[config.mk]
export PLATFORM = ihp-sg13g2
export DESIGN_NAME = trinity_link_rx_flat
export DESIGN_NICKNAME = d
export VERILOG_FILES = /design/src/rtl/trinity_link_rx_if.sv /design/src/rtl/trinity_link_rx.sv /design/src/flat_wrapper.sv
export SDC_FILE = /design/constraint.sdc
export NUM_CORES = 1
export LEC_CHECK = 0
export BUFFER_PORTS_ARGS = -buffer_cell sg13g2_buf_2
export CAP_MARGIN = 10
export CORE_MARGIN = 35
export CORE_UTILIZATION = 55
export CTS_CLUSTER_DIAMETER = 150
export CTS_CLUSTER_SIZE = 8
export DETAILED_ROUTE_END_ITERATION = 7
export GPL_ROUTABILITY_DRIVEN = 0
export PLACE_DENSITY = 0.76
export SYNTH_ARGS = -nofsm -noshare
export SYNTH_HDL_FRONTEND = slang
export SYNTH_SLANG_ARGS = --single-unit
[constraint.sdc]
create_clock -name sys_clk -period 2.4 [get_ports sys_clk]
set_input_delay 0 -clock sys_clk [delete_from_list [all_inputs] [get_ports sys_clk]]
set_output_delay 0 -clock sys_clk [all_outputs]
set_load 0.01 [all_outputs]
[src/rtl/trinity_link_rx_if.sv]
// -----------------------------------------------------------------------------
// trinity_link_rx_if
// Bundles the two streaming sides of the Trinity link receiver:
//   - inbound link bytes from the neighbour tile (uii_link_in, link_vld)
//   - outbound payload stream toward the consumer
//     (rx_data, rx_op, rx_last, rx_valid, rx_ready)
// Modports:
//   slave  : the receiver itself (samples link bytes, presents payload)
//   master : the environment (drives link bytes, consumes payload)
// -----------------------------------------------------------------------------
interface trinity_link_rx_if;
   logic [7:0] uii_link_in;
   logic       link_vld;
   logic       rx_ready;
   logic [7:0] rx_data;
   logic [1:0] rx_op;
   logic       rx_last;
   logic       rx_valid;

   modport slave (
      input  uii_link_in, link_vld, rx_ready,
      output rx_data, rx_op, rx_last, rx_valid
   );

   modport master (
      output uii_link_in, link_vld, rx_ready,
      input  rx_data, rx_op, rx_last, rx_valid
   );
endinterface

[src/rtl/trinity_link_rx.sv]
// -----------------------------------------------------------------------------
// trinity_link_rx
// Receives framed bytes from a neighbour tile's broadcast bus, strips the
// header (and optional checksum), and queues payload bytes in a small FIFO
// tagged with the frame opcode and an end-of-frame marker.
//
// Frame: header {2'b10, op[1:0], len[3:0]} (len 1..15), len payload bytes,
//        then one checksum byte (XOR of header and payload) when enabled.
//
// Ports:
//   sys_clk    : single clock, rising edge
//   sys_rst_n  : asynchronous active-low reset
//   link       : trinity_link_rx_if.slave (link bytes in, payload stream out)
//   err_clr    : synchronous clear of err_cnt and ovf (wins over new errors)
//   busy       : FSM is inside a frame
//   ovf        : sticky, a payload byte was dropped on a full FIFO
//   err_cnt    : saturating count of header and checksum errors
//
// Parameter FIFO_DEPTH : payload FIFO entries, 2/4/8/16.
// Macro TRINITY_LINK_RX_CHKSUM_EN : when defined, frames carry a checksum
//   byte that is verified in a CHECK state; when undefined there is no
//   CHECK state and frames end after the last payload byte.
// -----------------------------------------------------------------------------
module trinity_link_rx #(
   parameter int FIFO_DEPTH = 8
) (
   input  logic                sys_clk,
   input  logic                sys_rst_n,
   trinity_link_rx_if.slave    link,
   input  logic                err_clr,
   output logic                busy,
   output logic                ovf,
   output logic [7:0]          err_cnt
);

   localparam int AW = $clog2(FIFO_DEPTH);
   localparam logic [AW:0] FULL_CNT = (AW+1)'(FIFO_DEPTH);

`ifdef TRINITY_LINK_RX_CHKSUM_EN
   typedef enum logic [1:0] {IDLE, PAYLOAD, CHECK} state_t;
`else
   typedef enum logic {IDLE, PAYLOAD} state_t;
`endif

   state_t      state_q, state_d;
   logic [1:0]  op_q, op_d;
   logic [3:0]  len_q, len_d;
   logic [3:0]  cnt_q, cnt_d;
   logic [7:0]  csum_q, csum_d;
   logic        push, push_last, hdr_err, csum_err;

   // FIFO entry layout: {op[1:0], last, data[7:0]}
   logic [10:0] mem [FIFO_DEPTH];
   logic [AW-1:0] wr_ptr, rd_ptr;
   logic [AW:0] count;
   logic        empty, full, pop, push_ok, drop;
   logic [10:0] head;

   // Frame parser state register; everything inside a frame is dropped
   // on reset so the next sampled byte is treated as a header.
   always_ff @(posedge sys_clk or negedge sys_rst_n) begin
      if (!sys_rst_n) begin
         state_q <= IDLE;
         op_q    <= 2'd0;
         len_q   <= 4'd0;
         cnt_q   <= 4'd0;
         csum_q  <= 8'd0;
      end else begin
         state_q <= state_d;
         op_q    <= op_d;
         len_q   <= len_d;
         cnt_q   <= cnt_d;
         csum_q  <= csum_d;
      end
   end

   // Next-state logic. Nothing advances unless link_vld qualifies the byte,
   // so idle gaps mid-frame are simply held. The running XOR is kept even
   // without the checksum stage; it is then just unused.
   always_comb begin
      state_d   = state_q;
      op_d      = op_q;
      len_d     = len_q;
      cnt_d     = cnt_q;
      csum_d    = csum_q;
      push      = 1'b0;
      push_last = 1'b0;
      hdr_err   = 1'b0;
      csum_err  = 1'b0;
      case (state_q)
         IDLE: begin
            if (link.link_vld) begin
               if (link.uii_link_in[7:6] == 2'b10 && link.uii_link_in[3:0] != 4'd0) begin
                  state_d = PAYLOAD;
                  op_d    = link.uii_link_in[5:4];
                  len_d   = link.uii_link_in[3:0];
                  cnt_d   = 4'd0;
                  csum_d  = link.uii_link_in;
               end else begin
                  hdr_err = 1'b1;
               end
            end
         end
         PAYLOAD: begin
            if (link.link_vld) begin
               push      = 1'b1;
               push_last = (cnt_q == len_q - 4'd1);
               cnt_d     = cnt_q + 4'd1;
               csum_d    = csum_q ^ link.uii_link_in;
               if (push_last) begin
`ifdef TRINITY_LINK_RX_CHKSUM_EN
                  state_d = CHECK;
`else
                  state_d = IDLE;
`endif
               end
            end
         end
`ifdef TRINITY_LINK_RX_CHKSUM_EN
         CHECK: begin
            if (link.link_vld) begin
               csum_err = (link.uii_link_in != csum_q);
               state_d  = IDLE;
            end
         end
`endif
         default: state_d = IDLE;
      endcase
   end

   assign busy = (state_q != IDLE);

   // A push into a full FIFO is only accepted when the head leaves on the
   // same edge, keeping occupancy constant.
   assign empty   = (count == '0);
   assign full    = (count == FULL_CNT);
   assign pop     = !empty && link.rx_ready;
   assign push_ok = push && (!full || pop);
   assign drop    = push && full && !pop;

   // FIFO storage is not reset; outputs are masked while empty instead.
   always_ff @(posedge sys_clk) begin
      if (push_ok) begin
         mem[wr_ptr] <= {op_q, push_last, link.uii_link_in};
      end
   end

   // FIFO pointers and occupancy.
   always_ff @(posedge sys_clk or negedge sys_rst_n) begin
      if (!sys_rst_n) begin
         wr_ptr <= '0;
         rd_ptr <= '0;
         count  <= '0;
      end else begin
         if (push_ok) wr_ptr <= wr_ptr + AW'(1);
         if (pop)     rd_ptr <= rd_ptr + AW'(1);
         case ({push_ok, pop})
            2'b10:   count <= count + (AW+1)'(1);
            2'b01:   count <= count - (AW+1)'(1);
            default: count <= count;
         endcase
      end
   end

   assign head          = mem[rd_ptr];
   assign link.rx_valid = !empty;
   assign link.rx_data  = empty ? 8'd0 : head[7:0];
   assign link.rx_last  = empty ? 1'b0 : head[8];
   assign link.rx_op    = empty ? 2'd0 : head[10:9];

   // Error bookkeeping: err_clr takes priority over any error on the same edge.
   always_ff @(posedge sys_clk or negedge sys_rst_n) begin
      if (!sys_rst_n) begin
         err_cnt <= 8'd0;
         ovf     <= 1'b0;
      end else if (err_clr) begin
         err_cnt <= 8'd0;
         ovf     <= 1'b0;
      end else begin
         if ((hdr_err || csum_err) && err_cnt != 8'hFF) err_cnt <= err_cnt + 8'd1;
         if (drop) ovf <= 1'b1;
      end
   end

endmodule

[src/flat_wrapper.sv]
// flat-port wrapper written by rule: the top's interface ports become plain ports
module trinity_link_rx_flat 
#(
   parameter int FIFO_DEPTH = 8
)
  (sys_clk, sys_rst_n, err_clr, busy, ovf, err_cnt, link_uii_link_in, link_link_vld, link_rx_ready, link_rx_data, link_rx_op, link_rx_last, link_rx_valid);
  trinity_link_rx_if link_i ();
  input  logic sys_clk;
  input  logic sys_rst_n;
  input  logic err_clr;
  output logic busy;
  output logic ovf;
  output logic [7:0] err_cnt;
  input wire logic [$bits(link_i.uii_link_in)-1:0] link_uii_link_in;
  input wire logic [$bits(link_i.link_vld)-1:0] link_link_vld;
  input wire logic [$bits(link_i.rx_ready)-1:0] link_rx_ready;
  output wire logic [$bits(link_i.rx_data)-1:0] link_rx_data;
  output wire logic [$bits(link_i.rx_op)-1:0] link_rx_op;
  output wire logic [$bits(link_i.rx_last)-1:0] link_rx_last;
  output wire logic [$bits(link_i.rx_valid)-1:0] link_rx_valid;
  assign link_i.uii_link_in = link_uii_link_in;
  assign link_i.link_vld = link_link_vld;
  assign link_i.rx_ready = link_rx_ready;
  assign link_rx_data = link_i.rx_data;
  assign link_rx_op = link_i.rx_op;
  assign link_rx_last = link_i.rx_last;
  assign link_rx_valid = link_i.rx_valid;
  trinity_link_rx #(.FIFO_DEPTH(FIFO_DEPTH)) u_core (.sys_clk(sys_clk), .sys_rst_n(sys_rst_n), .link(link_i), .err_clr(err_clr), .busy(busy), .ovf(ovf), .err_cnt(err_cnt));
endmodule
[ihp-sg13g2_excerpts/config.mk]
# Excerpt of ihp-sg13g2/config.mk
# A value set with ?= is a default, which the design's own settings replace.
export DONT_USE_CELLS += \
sg13g2_lgcp_1 \
sg13g2_sighold \
sg13g2_slgcp_1 \
sg13g2_dfrbp_2
export CORE_MARGIN ?= 17.5
export PLACE_DENSITY ?= 0.65
export MIN_ROUTING_LAYER    ?= Metal2
export MAX_ROUTING_LAYER    ?= Metal5
[ihp-sg13g2_excerpts/tech.lef]
# Excerpt of ihp-sg13g2/lef/sg13g2_tech.lef
LAYER Metal2
  TYPE ROUTING ;
  DIRECTION VERTICAL ;
  PITCH 0.48 ;
  WIDTH 0.20 ;
END Metal2
LAYER Metal3
  TYPE ROUTING ;
  DIRECTION HORIZONTAL ;
  PITCH 0.42 ;
  WIDTH 0.20 ;
END Metal3
LAYER Metal4
  TYPE ROUTING ;
  DIRECTION VERTICAL ;
  PITCH 0.48 ;
  WIDTH 0.20 ;
END Metal4
LAYER Metal5
  TYPE ROUTING ;
  DIRECTION HORIZONTAL ;
  PITCH 0.42 ;
  WIDTH 0.20 ;
END Metal5
# Excerpt of ihp-sg13g2/lef/sg13g2_stdcell.lef
SITE CoreSite
  CLASS CORE ;
  SIZE 0.48 BY 3.78 ;
END CoreSite
[ihp-sg13g2_excerpts/setRC.tcl]
# Excerpt of ihp-sg13g2/setRC.tcl
# kohm/um and pF/um, for estimates until the routed wires are extracted.
set_layer_rc -layer Metal2 -resistance 2.53519E-03 -capacitance 1.69121E-04
set_layer_rc -layer Metal3 -resistance 1.54329E-03 -capacitance 1.82832E-04
set_layer_rc -layer Metal4 -resistance 6.31424E-04 -capacitance 1.66454E-04
set_layer_rc -layer Metal5 -resistance 6.84051E-04 -capacitance 8.57431E-05
set_wire_rc -signal -resistance 2.07259E-03 -capacitance 1.73072E-04
set_wire_rc -clock -resistance 2.48603E-03 -capacitance 1.44812E-04
[ihp-sg13g2_excerpts/cells.lib]
/* Parts of the Liberty data used for synthesis and timing (excerpt, values as in the source). It
   holds, for a selection of cell families, the type with the most total area after synthesis of run
   1. It also covers part of the worst setup path after layout of run 1. Delay tables are given for
   some arcs of that path, cut to the rows and columns near its slews and loads. Where several
   tables fit an arc's edges, the slowest sets its delay; tables that set no delay on this path are
   left out. Further tables are examples, with their first few index points only. Other cells,
   attributes and tables are omitted. */
/* ihp-sg13g2/lib/sg13g2_stdcell_typ_1p20V_25C.lib */
library (sg13g2_stdcell_typ_1p20V_25C) {
  delay_model : table_lookup;
  capacitive_load_unit (1,pf);
  leakage_power_unit : "1pW";
  time_unit : "1ns";
  voltage_unit : "1V";
  nom_temperature : 25;
  nom_voltage : 1.2;
  operating_conditions (sg13g2_stdcell_typ_1p20V_25C) {
    process : 1;
    temperature : 25;
    voltage : 1.2;
  }
  lu_table_template (TIMING_DELAY_7x7ds1) {
    variable_1 : input_net_transition;
    variable_2 : total_output_net_capacitance;
  }
  power_lut_template (passive_POWER_7x1ds1) {
    variable_1 : input_transition_time;
  }
  cell (sg13g2_a21oi_1) {
    area : 9.072;
    cell_leakage_power : 114.477;
    pin (Y) {
      direction : "output";
      function : "!((A1*A2)+B1)";
      timing () {
        related_pin : "B1";
        timing_sense : negative_unate;
        timing_type : combinational;
        when : "(A1 * !A2)";
        cell_fall (TIMING_DELAY_7x7ds1) {
          index_1 ("0.0186, 0.0966, 0.174, 0.3294");
          index_2 ("0.001, 0.0234");
          values ( \
            "0.0222611, 0.0743531", \
            "0.0440485, 0.120523", \
            "0.0556424, 0.155019", \
            "0.0705636, 0.206756" \
          );
        }
      }
    }
    pin (A1) {
      direction : "input";
      capacitance : 0.00301392;
    }
    pin (A2) {
      direction : "input";
      capacitance : 0.00304949;
    }
    pin (B1) {
      direction : "input";
      capacitance : 0.00287829;
    }
  }
  cell (sg13g2_buf_1) {
    area : 7.2576;
    pin (X) {
      direction : "output";
      function : "A";
      timing () {
        related_pin : "A";
        timing_sense : positive_unate;
        timing_type : combinational;
        cell_rise (TIMING_DELAY_7x7ds1) {
          index_1 ("0.6408, 1.263");
          index_2 ("0.0234, 0.039, 0.0648");
          values ( \
            "0.249008, 0.292117, 0.363637", \
            "0.315172, 0.358203, 0.429152" \
          );
        }
      }
    }
    pin (A) {
      direction : "input";
      capacitance : 0.00226339;
    }
  }
  cell (sg13g2_buf_2) {
    area : 9.072;
    pin (X) {
      direction : "output";
      function : "A";
      timing () {
        related_pin : "A";
        timing_sense : positive_unate;
        timing_type : combinational;
        cell_fall (TIMING_DELAY_7x7ds1) {
          index_1 ("0.0186, 0.0966");
          index_2 ("0.001, 0.0468");
          values ( \
            "0.0610477, 0.122568", \
            "0.0973287, 0.160149" \
          );
        }
      }
    }
    pin (A) {
      direction : "input";
      capacitance : 0.00261926;
    }
  }
  cell (sg13g2_buf_8) {
    area : 23.5872;
    cell_leakage_power : 692.69;
    pin (X) {
      direction : "output";
      function : "A";
    }
    pin (A) {
      direction : "input";
      capacitance : 0.00856578;
    }
  }
  cell (sg13g2_dfrbpq_1) {
    area : 48.9888;
    cell_leakage_power : 510.516;
    pin (Q) {
      direction : "output";
      function : "IQ";
      timing () {
        related_pin : "CLK";
        timing_sense : non_unate;
        timing_type : rising_edge;
        cell_fall (TIMING_DELAY_7x7ds1) {
          index_1 ("0.0186, 0.0966");
          index_2 ("0.0234, 0.039");
          values ( \
            "0.209118, 0.243731", \
            "0.246853, 0.281603" \
          );
        }
      }
    }
    pin (CLK) {
      direction : "input";
      capacitance : 0.00276968;
      internal_power () {
        rise_power (passive_POWER_7x1ds1) {
          index_1 ("0.0186, 0.0966, 0.174");
          values ( \
            "0.0110468, 0.0106605, 0.0106869" \
          );
        }
      }
    }
    pin (D) {
      direction : "input";
      capacitance : 0.00141962;
    }
    pin (RESET_B) {
      direction : "input";
      capacitance : 0.00508666;
    }
    ff (IQ,IQN) {
      clear : "RESET_B'";
      clocked_on : "CLK";
      next_state : "D";
    }
  }
  cell (sg13g2_mux2_1) {
    area : 18.144;
    cell_leakage_power : 246.339;
    pin (X) {
      direction : "output";
      function : "(!S*A0)+(S*A1)";
    }
    pin (A0) {
      direction : "input";
      capacitance : 0.00278055;
    }
    pin (A1) {
      direction : "input";
      capacitance : 0.00288461;
    }
    pin (S) {
      direction : "input";
      capacitance : 0.00505031;
    }
  }
  cell (sg13g2_nand2_1) {
    area : 7.2576;
    cell_leakage_power : 81.2456;
    pin (Y) {
      direction : "output";
      function : "!(A*B)";
    }
    pin (A) {
      direction : "input";
      capacitance : 0.00288593;
    }
    pin (B) {
      direction : "input";
      capacitance : 0.00297812;
    }
  }
  cell (sg13g2_nor4_1) {
    area : 10.8864;
    pin (Y) {
      direction : "output";
      function : "!(A+B+C+D)";
      timing () {
        related_pin : "A";
        timing_sense : negative_unate;
        timing_type : combinational;
        cell_rise (TIMING_DELAY_7x7ds1) {
          index_1 ("0.0966, 0.174");
          index_2 ("0.039, 0.0648");
          values ( \
            "0.592505, 0.895954", \
            "0.612178, 0.915749" \
          );
        }
      }
    }
    pin (A) {
      direction : "input";
      capacitance : 0.00298675;
    }
    pin (B) {
      direction : "input";
      capacitance : 0.003003;
    }
    pin (C) {
      direction : "input";
      capacitance : 0.00297233;
    }
    pin (D) {
      direction : "input";
      capacitance : 0.00283259;
    }
  }
}
Cells and area after synthesis of run 1, for the excerpt's cell types
{ "synth_cell_usage": {"columns": ["cell", "n", "area_um2"], "rows": [
  ["dfrbpq_1", 118, 5780.7],
  ["mux2_1", 95, 1723.7],
  ["buf_8", 15, 353.8],
  ["a21oi_1", 20, 181.4],
  ["nand2_1", 24, 174.2],
  ["buf_1", 15, 108.9],
  ["buf_2", 5, 45.4],
  ["nor4_1", 1, 10.9],
  ["types not in the excerpt (30)", 145, 2126.4],
  ["total", 438, 10505.3]
]} }

Worst setup path after layout of run 1, arc by arc
With extracted wires. A load is pins plus wire; the timer also models wire resistance, so a delay can differ from the table's value at that load.
{ "layout_path_start": {"kind": "register -> output", "launch_clk_at_ns": 0.4197} }
{ "layout_arcs": {"columns": ["cell", "arc", "edge_in_out", "wire_delay_in_ns", "input_transition_ns", "fanout", "output_load_pF", "cell_delay_ns"], "rows": [
  ["dfrbpq_1", "CLK->Q", "rise->fall", 0.0000, 0.0353, 7, 0.0332, 0.2389],
  ["nor4_1", "A->Y", "fall->rise", 0.0002, 0.1071, 7, 0.0459, 0.6751],
  ["buf_1", "A->X", "rise->rise", 0.0008, 0.7940, 6, 0.0387, 0.3072],
  ["a21oi_1", "B1->Y", "rise->fall", 0.0004, 0.1668, 1, 0.0077, 0.0838],
  ["buf_2", "A->X", "fall->fall", 0.0001, 0.0664, 1, 0.0159, 0.1034]
]} }
{ "layout_capture": {"arrival_time_ns": 1.8300, "t_required_ns": 2.4000, "path_slack_ns": 0.5700} }

==> metrics, run 1 <==
WP data arrival roughly 1.8 ns; top cells by area, synth dfrbpq_1 (55%), mux2_1 (16%), mux4_1 (8.0%), buf_8 (3.4%), a21oi_1 (1.7%); final wirelength 18120 µm; Worst R2R Path Depth 4; Synth Warn # 1; Max Fclk 0.5465 GHz; Die Y 208.2 µm; violated checks fanout limit; CTS Buf Count 49; Clock Latency Late Sink between 0.4 and 0.5 ns; required time of the critical path around 2.4 ns; vias in the first global route about 4100; Worst Hold Path EP u_core.err_cnt[7]$_DFFE_PN0P_; slew margin rel. about two thirds; fraction of the mapped netlist area in simple logic gates a little under a tenth; post-CTS setup repair buffer count 0; starting density of the core between 50 and 60%; Lkg Pwr between 400 and 500 nW; Placed Area 11110 µm²; Syn Std Cell Area about 11000 µm²; Synth cell types 38; most frequent cells after synthesis dfrbpq_1 (118), mux2_1 (95), nand2_1 (24), mux4_1 (22), a21oi_1 (20); Total GRT Usage 5.755%; Buf/Inv on CP 2; die width between 200 and 250 µm; Metal3 wire len 7907 µm; count leader, synth dfrbpq_1; setup TNS 0 ns; Yosys top cell by area dfrbpq_1; Hold Fails Final Rpt 0; FILL cells approximately 800; Crit Reg-Reg Startpoint u_core.count[2]$_DFFE_PN0P_; post-synthesis register bit count 118; pin count of the biggest net entering global routing 17; combinational family with the most area after synthesis multiplexers; minimum clock period ~1.8 ns; switching pwr between 1.5 and 2 mW; Power Density 654.2 nW/µm²; crit path cell chain nor4_1, buf_1, a21oi_1, buf_2; htree depth 5; register area share after synthesis 55.03%; worst hold slack 0.09356 ns; remaining antenna violation count after routing 0; wire length per cell 28.95 µm; DR WL Metal4 approximately 350 µm; Post-DP HPWL 13150 µm; RR Endpoint u_core.count[1]$_DFFE_PN0P_; share of the synthesized area in the top cell type 55.03%; Worst VDD drop 0.006634 V; CTS tree done; initial antenna violation count 0; # port buffers 34; Setup-failing EPs final 0; Critical Path Source Type register; final slew viol count 0; Main synth FF type dfrbpq_1; nets around 630; clk slew on worst S/H paths about 0.040 ns; Worst-Margin Slew 0.7940 ns; critical path's slowest cell nor4_1; hold path depth 3; via/cell ratio 5.987; Comb pwr share 26.6%; first-pass GRT wire length 28300 µm; DRT iter0 DRCs 140; clock tree buffer depth 3; clk sink count roughly 120; uppermost routed layer Metal4; Pre-antenna DRT Iters 4; Reg power frac 53.4%; Root Driver buf_4; Max Cap Viol 0; CP endpoint kind output pin; Mean Syn Cell Area ~24 µm²; IO Pins 35; outcome complete, but fails checks; max-fanout violation count 1; Tcrit/Tclk final 76.25%; R2R setup slack about 0.80 ns; Design Area, Final approximately 12000 µm²; layout cell share with drive strength beyond 1 between 10% and 20%; Worst Path Max Fanout 7; RSZ-0062 raised after global routing false; grt total ovfl 0; kind of critical path reg2out; hold_sp err_clr; cells after synthesis 438; ANT cells 0; slowest stage delay, CP roughly 0.68 ns; critical path's top delay family simple AND/OR/NAND/NOR gates; Net Sw Frac between 20% and 30%; mux cell area share after synthesis about a quarter; post-synthesis xor/xnor area fraction 1.658%; post-synthesis compound-gate area fraction approximately 3.3%; Area growth, synth to finish 16.46%; Setup Skew around 0.0095 ns; part of the power in the clock network approximately 20%; row count 35; wire length on Metal2 between 9000 and 10000 µm; core area between 15000 and 20000 µm²; Die Area about 43000 µm²; Vias between 3000 and 4000; Tapcells 0; Int Pwr between 6 and 7 mW; final core utilization between 60% and 70%; Hold Crit Class in2reg; DRC errors left 0
## metrics by stage
stage / total power, mW / worst slack [ns] / cells
after floorplan: 5.909 / 1.331 / 525
after global placement: 6.361 / 0.8391 / 554
after detailed placement: 6.437 / 0.7625 / 554
after CTS: 8.058 / 0.5008 / 626
after global routing: 8.402 / 0.3542 / 626
final: 8.004 / 0.5700 / 626
## how the worst max path moves through the flow
stage                     slack (ns)  depth (start not counted)                           to                         from
final                           0.57                          4                 link_rx_last  u_core.count[2]$_DFFE_PN0P_
after global routing            0.35                          4                 link_rx_last  u_core.count[1]$_DFFE_PN0P_
after CTS                       0.50                          4                 link_rx_last  u_core.count[1]$_DFFE_PN0P_
after detailed placement        0.76                          4  u_core.count[1]$_DFFE_PN0P_  u_core.count[2]$_DFFE_PN0P_
after global placement          0.84                          4  u_core.count[1]$_DFFE_PN0P_  u_core.count[1]$_DFFE_PN0P_
after floorplan                 1.33                          6   u_core.mem[6][0]$_DFFE_PP_        u_core.busy$_DFF_PN0_
## sequential cells by signal (all words and copies together) (netlist names)
name            cells
u_core.ovf          1
u_core.count        4
u_core.len_q        4
u_core.cnt_q        4
u_core.mem         88
u_core.rd_ptr       3
u_core.err_cnt      8
u_core.busy         1
u_core.op_q         2
u_core.wr_ptr       3
## tightest hold or removal path, cell delays in order
cell and delay (ns):
dlygate4sd3_1 0.35, buf_2 0.09, a21oi_1 0.03
## timing repair
action,CTS,global route
hold endpoints to repair,98,0
gates resized for setup,0,0
hold buffers,13,0
## cells by family (layout without fill, tap and decap cells)
group | after synthesis | count (layout)
AOI/OAI and AO/OA | 36 | 36
xor gates and xnor gates | 12 | 12
buffers and inverters | 49 | 150
DFF | 118 | 118
muxes | 118 | 118
other | 1 | 88
and+or+nand+nor | 104 | 104
## per-layer routing
| metal | vias to the layer above | GRT usage, % |
|---|---|---|
| Metal2 | 1721 | 14.53 |
| Metal1 | 1965 | - |
| Metal4 | 0 | 0 |
| Metal5 | - | 0 |
| Metal3 | 62 | 9.056 |
## power by group through the flow
stage | clock [mW] | sequential, mW | combinational (mW)
after global placement | 0 | 4.28 | 2.08
final | 1.60 | 4.27 | 2.13
after detailed placement | 0 | 4.31 | 2.13
after global routing | 1.72 | 4.35 | 2.33
after floorplan | 0 | 4.09 | 1.82
after CTS | 1.61 | 4.29 | 2.16
## cells in the final DEF, fill, tap and decap left out, types with 2 or more instances in the layout
cell,instances
a21oi_1,20
a22oi_1,3
and2_1,3
and3_1,5
and4_1,2
buf_1,36
buf_2,34
buf_4,33
buf_8,16
dfrbpq_1,118
dlygate4sd3_1,13
inv_1,18
mux2_1,95
mux4_1,22
nand2_1,24
nand2b_1,16
nand3_1,7
nand3b_1,5
nand4_1,5
nor2_1,14
nor2_2,2
nor2b_1,4
nor3_1,8
o21ai_1,11
tiehi,88
xnor2_1,9
xor2_1,3
## area by class of cell
| type | instances | area, µm² | share of cell area [%] |
|---|---|---|---|
| multi-input combinational | 270 | 4079 | 33.34 |
| tie | 88 | 638.7 | 5.220 |
| timing repair buffer | 83 | 782.0 | 6.392 |
| inverter | 8 | 43.55 | 0.3559 |
| clock inverter | 10 | 54.43 | 0.4449 |
| clock buffer | 49 | 856.4 | 7.000 |
| sequential | 118 | 5781 | 47.25 |
Power figures use the tool's default switching activity.
==> run 2, diff against run 1 <==
Settings changed: ABC_AREA set to 1.
Clock period 2.4 ns to 1.69 ns, I/O delays scaled along.
==> run 2 against run 1 <==
Net effect:
- the flow still finishes with violations (fanout limit)
- wire length rose by 13%
- worst setup slack worse by 0.44 ns
- synthesized area is 1.9% lower
- highest routed layer is now Metal5
- combinational power increased by 44%
- first-iteration DRC count rose by 52%
- sequential share of layout area decreased by 0.65 points
- hold slack worse by 0.045 ns
- clock power grew 43%
- critical endpoint is now u_core.op_q[1]$_DFFE_PN0P_
- clock skew up 0.0040 ns
- global-route usage rose by 0.60 points
- total power is 40% higher
- flip-flop and latch count stayed put
==> metrics, run 2 <==
Setup Skew 0.01348 ns (+0.003959 ns); slew margin rel. 84.81% (+16 points); Max Cap Viol 0 (unchanged); Post-DP HPWL 14760 µm (+12%); post-synthesis compound-gate area fraction 12.46% (+9.2 points); starting density of the core 56.95% (-0.69 points); required time of the critical path 1.99 ns (-0.41 ns); register area share after synthesis 56.08% (+1.1 points); Biggest register u_core.mem; DRT iter0 DRCs 213 (+52%); FILL cells 862 (+5.9%); clk slew on worst S/H paths 0.04 ns (about the same); CTS tree done; Root Driver buf_4; # port buffers 34 (unchanged); Worst-Margin Slew 0.3810 ns (-0.4131 ns); nets 848 (+34%); slowest stage delay, CP 0.41 ns (-0.27 ns); grt total ovfl 0 (unchanged); Largest register FFs 88 (unchanged); setup TNS 0 ns (unchanged); CP dominant cell by count dlygate4sd3_1; final slew viol count 0 (unchanged); Main synth FF type dfrbpq_1; Mean Syn Cell Area 16.18 µm² (-33%); initial antenna violation count 0 (unchanged); via/cell ratio 5.800 (-3.1%); Die Y 206.9 µm (-0.63%); clock tree buffer depth 3 (unchanged); fraction of the mapped netlist area in simple logic gates 23.54% (+14 points); Hold Crit Class in2reg; Comb pwr share 27.3% (+0.7 points); Total GRT Usage 6.353% (+0.60 points); Hold Fails Final Rpt 0 (unchanged); count leader, synth nand2_1; critical path's slowest cell dlygate4sd3_1; Yosys top cell by area dfrbpq_1; kind of critical path in2reg; commonest non-fill, non-tap cells in the layout nand2_1 (119), dfrbpq_1 (117), o21ai_1 (96); Int Pwr 8.074 mW (+31%); Area growth, synth to finish 20.38%; CP endpoint kind register; die width 206.9 µm (-0.63%); Lkg Pwr 435.1 nW (-5.6%); layout cell share with drive strength beyond 1 13.40% (-1.5 points); Reg power frac 52.3% (-1.1 points); Worst Path Max Fanout 7 (unchanged); Vias 4889 (+30%); ANT cells 0 (unchanged); Pre-antenna DRT Iters 5 (+1); minimum clock period around 1.6 ns; Clock Latency Late Sink 0.42 ns (about the same); CTS Buf Count 49 (unchanged); Synth Warn # 1 (unchanged); top cells by area, synth dfrbpq_1 (56%), o21ai_1 (8.4%), nand2_1 (8.4%), nand3_1 (5.2%), nand2b_1 (4.1%); critical path's top delay family buffers and inverters; Regs by FF count u_core.mem (88), u_core.err_cnt (8); Buf/Inv on CP 4 (+2); vias in the first global route 4895 (+20%); clk sink count 118 (unchanged); htree depth 5 (unchanged); part of the power in the clock network 20.4% (+0.4 points); commonest non-fill, non-tap cell in the layout nand2_1; pin count of the biggest net entering global routing 17 (unchanged); combinational family with the most area after synthesis simple AND/OR/NAND/NOR gates; switching pwr 3.131 mW (+69%); Setup-failing EPs final 0 (unchanged); RSZ-0062 raised after global routing false; mux cell area share after synthesis 0% (-25 points); Net Sw Frac 27.95% (+4.8 points); Power Density 903.0 nW/µm² (+38%); Synth cell types 28 (-26%); row count 35 (unchanged); cells after synthesis 637 (+45%); share of the synthesized area in the top cell type 56.08% (+1.1 points); Tapcells 0 (unchanged); Worst VDD drop 0.02145 V (+220%); Die Area 42810 µm² (-1.2%); final wirelength 20550 µm (+13%); violated checks fanout limit; Syn Std Cell Area 10310 µm² (-1.9%); Critical Path Source Type input pin; outcome complete, but fails checks; post-synthesis xor/xnor area fraction 1.831% (+0.17 points); most frequent cells after synthesis nand2_1 (119), dfrbpq_1 (118), o21ai_1 (96), nand3_1 (59), nand2b_1 (47); first-pass GRT wire length 31370 µm (+11%); Max Fclk 0.6391 GHz; WP data arrival 1.86 ns (+0.03 ns); Tcrit/Tclk final a little over 90%; max-fanout violation count 1 (unchanged); DRC errors left 0 (unchanged); wire length per cell 24.37 µm (-16%); crit path cell chain dlygate4sd3_1, buf_2, nor2_1, dlygate4sd3_1, nand3_1, nor2_2, nand2_1, dlygate4sd3_1, o21ai_1; post-synthesis register bit count 118 (unchanged); IO Pins 35 (unchanged); core area 18100 µm² (-0.70%); Pwr Total 11.21 mW (+40%); remaining antenna violation count after routing 0 (unchanged)
==> run 2: cell types whose count changed in the layout (fill, tap and decap cells not counted), sizes merged, moves of 8 or more <==
cell / change
inv: +31
nand3: +52
a21oi: +8
o21ai: +85
nand2b: +30
mux2: -96
buf: +17
mux4: -22
nand2: +104
==> run 2: cell type report <==
type | instances | area [µm²] | share of cell area, %
timing repair buffer | 101 | 938.0 | 7.560
inverter | 39 | 232.2 | 1.872
tie | 88 | 638.7 | 5.147
sequential | 118 | 5782 | 46.60
clock buffer | 49 | 856.4 | 6.902
clock inverter | 10 | 54.43 | 0.4387
multi-input combinational | 438 | 3906 | 31.48
==> run 2: repair_timing <==
action,in CTS,in global routing
setup endpoints to repair,8,22
resized for setup,2,5
hold endpoints to repair,58,0
pin swaps,0,1
hold buffers,14,0
setup buffers,0,2
==> run 2: worst min-delay path, stage by stage <==
cell and delay, ns:
buf_2 0.06, inv_2 0.04, buf_1 0.22, o21ai_1 0.11
==> run 2: through the flow <==
stage | cell area (µm²) | setup WS, ns | std cells | hold WS, ns | utilization (%)
5_1_grt | 12410 | 0.005992 | 843 | 0.05042 | 68.56
2_1_floorplan | 10940 | 0.5886 | 724 | 0.09701 | -
3_5_place_dp | 11230 | 0.1277 | 768 | 0.1846 | 62.04
6_report | 12410 | 0.1254 | 843 | 0.04845 | 68.56
3_3_place_gp | 11230 | 0.2582 | 768 | 0.1726 | 62.04
4_1_cts | 12370 | 0.02897 | 841 | 0.03715 | 68.35
==> run 2: cells by family (layout without fill, tap and decap cells) <==
kind of cell           count (synthesis)  count (layout)
buffers and inverters                 80             199
XOR/XNOR                              13              13
AO/OA/AOI/OAI                        138             138
AND/OR/NAND/NOR                      287             287
flip-flops                           118             118
other                                  1              88
==> run 2: metal layers <==
| metal | part of all wire, % | up-vias | GRT usage (%) | wire length, µm |
|---|---|---|---|---|
| Metal4 | 4.3 | 8 | 0.1231 | 885 |
| Metal3 | 44 | 160 | 10.59 | 9109 |
| Metal1 | - | 2520 | - | - |
| Metal5 | 0.23 | - | 0 | 47 |
| Metal2 | 51 | 2201 | 15.17 | 10510 |
==> run 2: final timing paths <==
check / from / endpoint / slack [ns] / cells past startpoint
max in group asynchronous: sys_rst_n / u_core.count[3]$_DFFE_PN0P_ / 1.06 / 4
worst max-delay path: link_uii_link_in[6] / u_core.op_q[1]$_DFFE_PN0P_ / 0.13 / 9
min in group asynchronous: sys_rst_n / u_core.err_cnt[6]$_DFFE_PN0P_ / 0.16 / 2
worst min register to register: u_core.mem[4][2]$_DFFE_PP_ / u_core.mem[4][2]$_DFFE_PP_ / 0.29 / 2
worst min-delay path: link_uii_link_in[7] / u_core.mem[7][7]$_DFFE_PP_ / 0.05 / 4
worst max register to register: u_core.busy$_DFF_PN0_ / u_core.mem[1][4]$_DFFE_PP_ / 0.20 / 8
==> run 2: power by group through the flow <==
| stage | combinational (mW) | sequential (mW) | clock, mW |
|---|---|---|---|
| final | 3.06 | 5.86 | 2.29 |
| after global routing | 3.44 | 5.94 | 2.46 |
| after CTS | 3.03 | 5.85 | 2.31 |
| after detailed placement | 2.97 | 5.89 | 0 |
| after global placement | 2.88 | 5.85 | 0 |
| after floorplan | 2.16 | 5.72 | 0 |
==> run 3, diff against run 2 <==
Settings changed: ABC_AREA 1 to unset.
==> run 3 against run 2 <==
Net effect:
- the run still ends with fanout limit unresolved
- first-iteration DRC count down 24%
- clock skew is 0.0053 ns lower
- die area up 1.3%
- count of clock-buffer cells in the layout unchanged
- wire length is 10% lower
- largest power group unchanged
==> metrics, run 3 (synthesized netlist as in run 1, its figures left out) <==
CTS tree done; final wirelength 18390 µm (-10%); Lkg Pwr 457.4 nW (+5.1%); remaining antenna violation count after routing 0 (unchanged); Max Fclk 0.6615 GHz (+3.5%); Metal3 wire len 8083 µm (-11%); Worst Hold Path EP u_core.err_cnt[7]$_DFFE_PN0P_; DR WL Metal4 390 µm (-56%); Power Density 929.2 nW/µm² (+2.9%); commonest non-fill, non-tap cell in the layout dfrbpq_1; Root Driver buf_4; via/cell ratio 5.911 (+1.9%); first-pass GRT wire length 28550 µm (-9.0%); Hold Fails Final Rpt 0 (unchanged); Clock Latency Late Sink 0.43 ns (about the same); commonest non-fill, non-tap cells in the layout dfrbpq_1 (117), mux2_1 (95), tiehi (88); Area growth, synth to finish 17.32%; hold_sp err_clr; DRT iter0 DRCs 162 (-24%); Post-Place Cells 557 (-27%); wire length on Metal2 9916 µm (-5.6%); RR Endpoint u_core.mem[4][9]$_DFFE_PP_; initial antenna violation count 0 (unchanged); worst hold slack 0.07774 ns (+0.02929 ns); IO Pins 35 (unchanged); WP data arrival 1.51 ns (-0.35 ns); clock tree buffer depth 3 (unchanged); Hold Crit Class in2reg; Design Area, Final 12330 µm² (-0.67%); nets 634 (-25%); setup TNS 0 ns (unchanged); # port buffers 34 (unchanged); Biggest register u_core.mem; core area 18230 µm² (+0.70%); Total GRT Usage 5.854% (-0.50 points); Die Y 208.2 µm (+0.63%); footprint of the multi-input gates 4090 µm² (+4.7%); Non-Filler Instances 629 (-25%); wire length per cell 29.24 µm (+20%); R2R setup slack 0.27 ns (+0.07 ns); slew margin rel. 86.69% (+1.9 points); clk sink count 118 (unchanged); vias in the first global route 4035 (-18%); Post-DP HPWL 13120 µm (-11%); Final WS setup 0.1783 ns (+0.05287 ns); FILL cells 808 (-6.3%); CP endpoint kind output pin; RSZ-0062 raised after global routing false; starting density of the core 57.64% (+0.69 points); Setup Skew 0.008145 ns (-0.005333 ns); outcome complete, but fails checks; hold path depth 3 (-1); violated checks fanout limit; Vias 3718 (-24%); Tapcells 0 (unchanged); Worst VDD drop 0.01908 V (-11%); Die Area 43350 µm² (+1.3%); die width 208.2 µm (+0.63%); DRC errors left 0 (unchanged); required time of the critical path 1.69 ns (-0.30 ns); Regs by FF count u_core.mem (88), u_core.err_cnt (8); Crit Reg-Reg Startpoint u_core.count[3]$_DFFE_PN0P_; pin count of the biggest net entering global routing 17 (unchanged); minimum clock period 1.512 ns (-0.05287 ns); Critical Path Source Type register; Worst-Margin Slew 0.3338 ns (-0.04719 ns); row count 35 (unchanged); clk slew on worst S/H paths 0.04 ns (about the same); Seq. cell area 5782 µm² (unchanged); CTS Buf Count 49 (unchanged); Worst R2R Path Depth 6 (-2); kind of critical path reg2out; post-CTS setup repair buffer count 0 (unchanged); Setup WS pre-CTS 0.2933 ns (+0.1657 ns); Worst Path Max Fanout 7 (unchanged); layout cell share with drive strength beyond 1 17.01% (+3.6 points); Largest register FFs 88 (unchanged); ANT cells 0 (unchanged); max-fanout violation count 1 (unchanged); Tcrit/Tclk final 89.45% (-3.1 points); Pre-antenna DRT Iters 4 (-1); Setup-failing EPs final 0 (unchanged); final slew viol count 0 (unchanged); htree depth 5 (unchanged); Placed Area 11190 µm² (-0.37%); Max Cap Viol 0 (unchanged); grt total ovfl 0 (unchanged)
-- run 3: changes by cell type in the layout (fill, tap and decap cells not counted), moves of 23 or more --
cell	delta
nand2b_1	-31
o21ai_1	-85
mux2_1	+95
buf_1	-23
nand3_1	-52
nand2_1	-95
-- run 3: through the flow --
step / util, % / total power [mW]
6_report: 67.63 / 11.45
5_1_grt: 67.63 / 11.99
4_1_cts: 67.55 / 11.50
3_5_place_dp: 61.37 / 9.183
3_3_place_gp: 61.37 / 9.053
2_1_floorplan: - / 8.391
-- run 3: metal layers --
metal	up-vias	GRT usage, %	share of wire [%]
Metal2	1698	14.62	54
Metal5	-	0	0
Metal4	0	0.1119	2.1
Metal3	61	9.249	44
Metal1	1959	-	-
-- run 3: layout make-up --
type | count | share of cell area [%]
Tie cell | 88 | 5.182
Timing Repair Buffer | 86 | 6.978
Clock buffer | 49 | 6.948
Clock inverter | 10 | 0.4416
Sequential cell | 118 | 46.92
Multi-Input combinational cell | 270 | 33.18
Inverter | 8 | 0.3533
-- run 3: power breakdown --
| part | total, mW | internal, mW | switching, mW |
|---|---|---|---|
| Combinational | 3.07 | 1.85 | 1.22 |
| Clock | 2.29 | 1.42 | 0.865 |
| Sequential | 6.09 | 5.50 | 0.591 |
| Total | 11.5 | 8.77 | 2.68 |
-- run 3: critical path, stage by stage (launching register included) --
cell	delay [ns]
dfrbpq_1	0.26
nor4_2	0.21
buf_1	0.20
buf_1	0.22
a21oi_1	0.08
buf_2	0.10
-- run 3: worst max-delay path by stage --
stage	cells after the start	slack (ns)	endpoint	start
after floorplan	6	0.62	u_core.mem[6][0]$_DFFE_PP_	u_core.busy$_DFF_PN0_
after global placement	6	0.40	u_core.mem[1][5]$_DFFE_PP_	u_core.count[3]$_DFFE_PN0P_
after detailed placement	6	0.29	u_core.mem[1][6]$_DFFE_PP_	u_core.count[3]$_DFFE_PN0P_
after CTS	5	0.03	link_rx_data[5]	u_core.count[2]$_DFFE_PN0P_
after global routing	5	0.04	link_rx_data[6]	u_core.count[2]$_DFFE_PN0P_
final	5	0.18	link_rx_data[5]	u_core.count[2]$_DFFE_PN0P_
-- run 3: what timing repair did --
action                                  4_1_cts  5_1_grt
hold buffers                                 13        0
resized for setup                             1        3
endpoints found under the hold margin        98        0
endpoints found under the setup margin        1       11
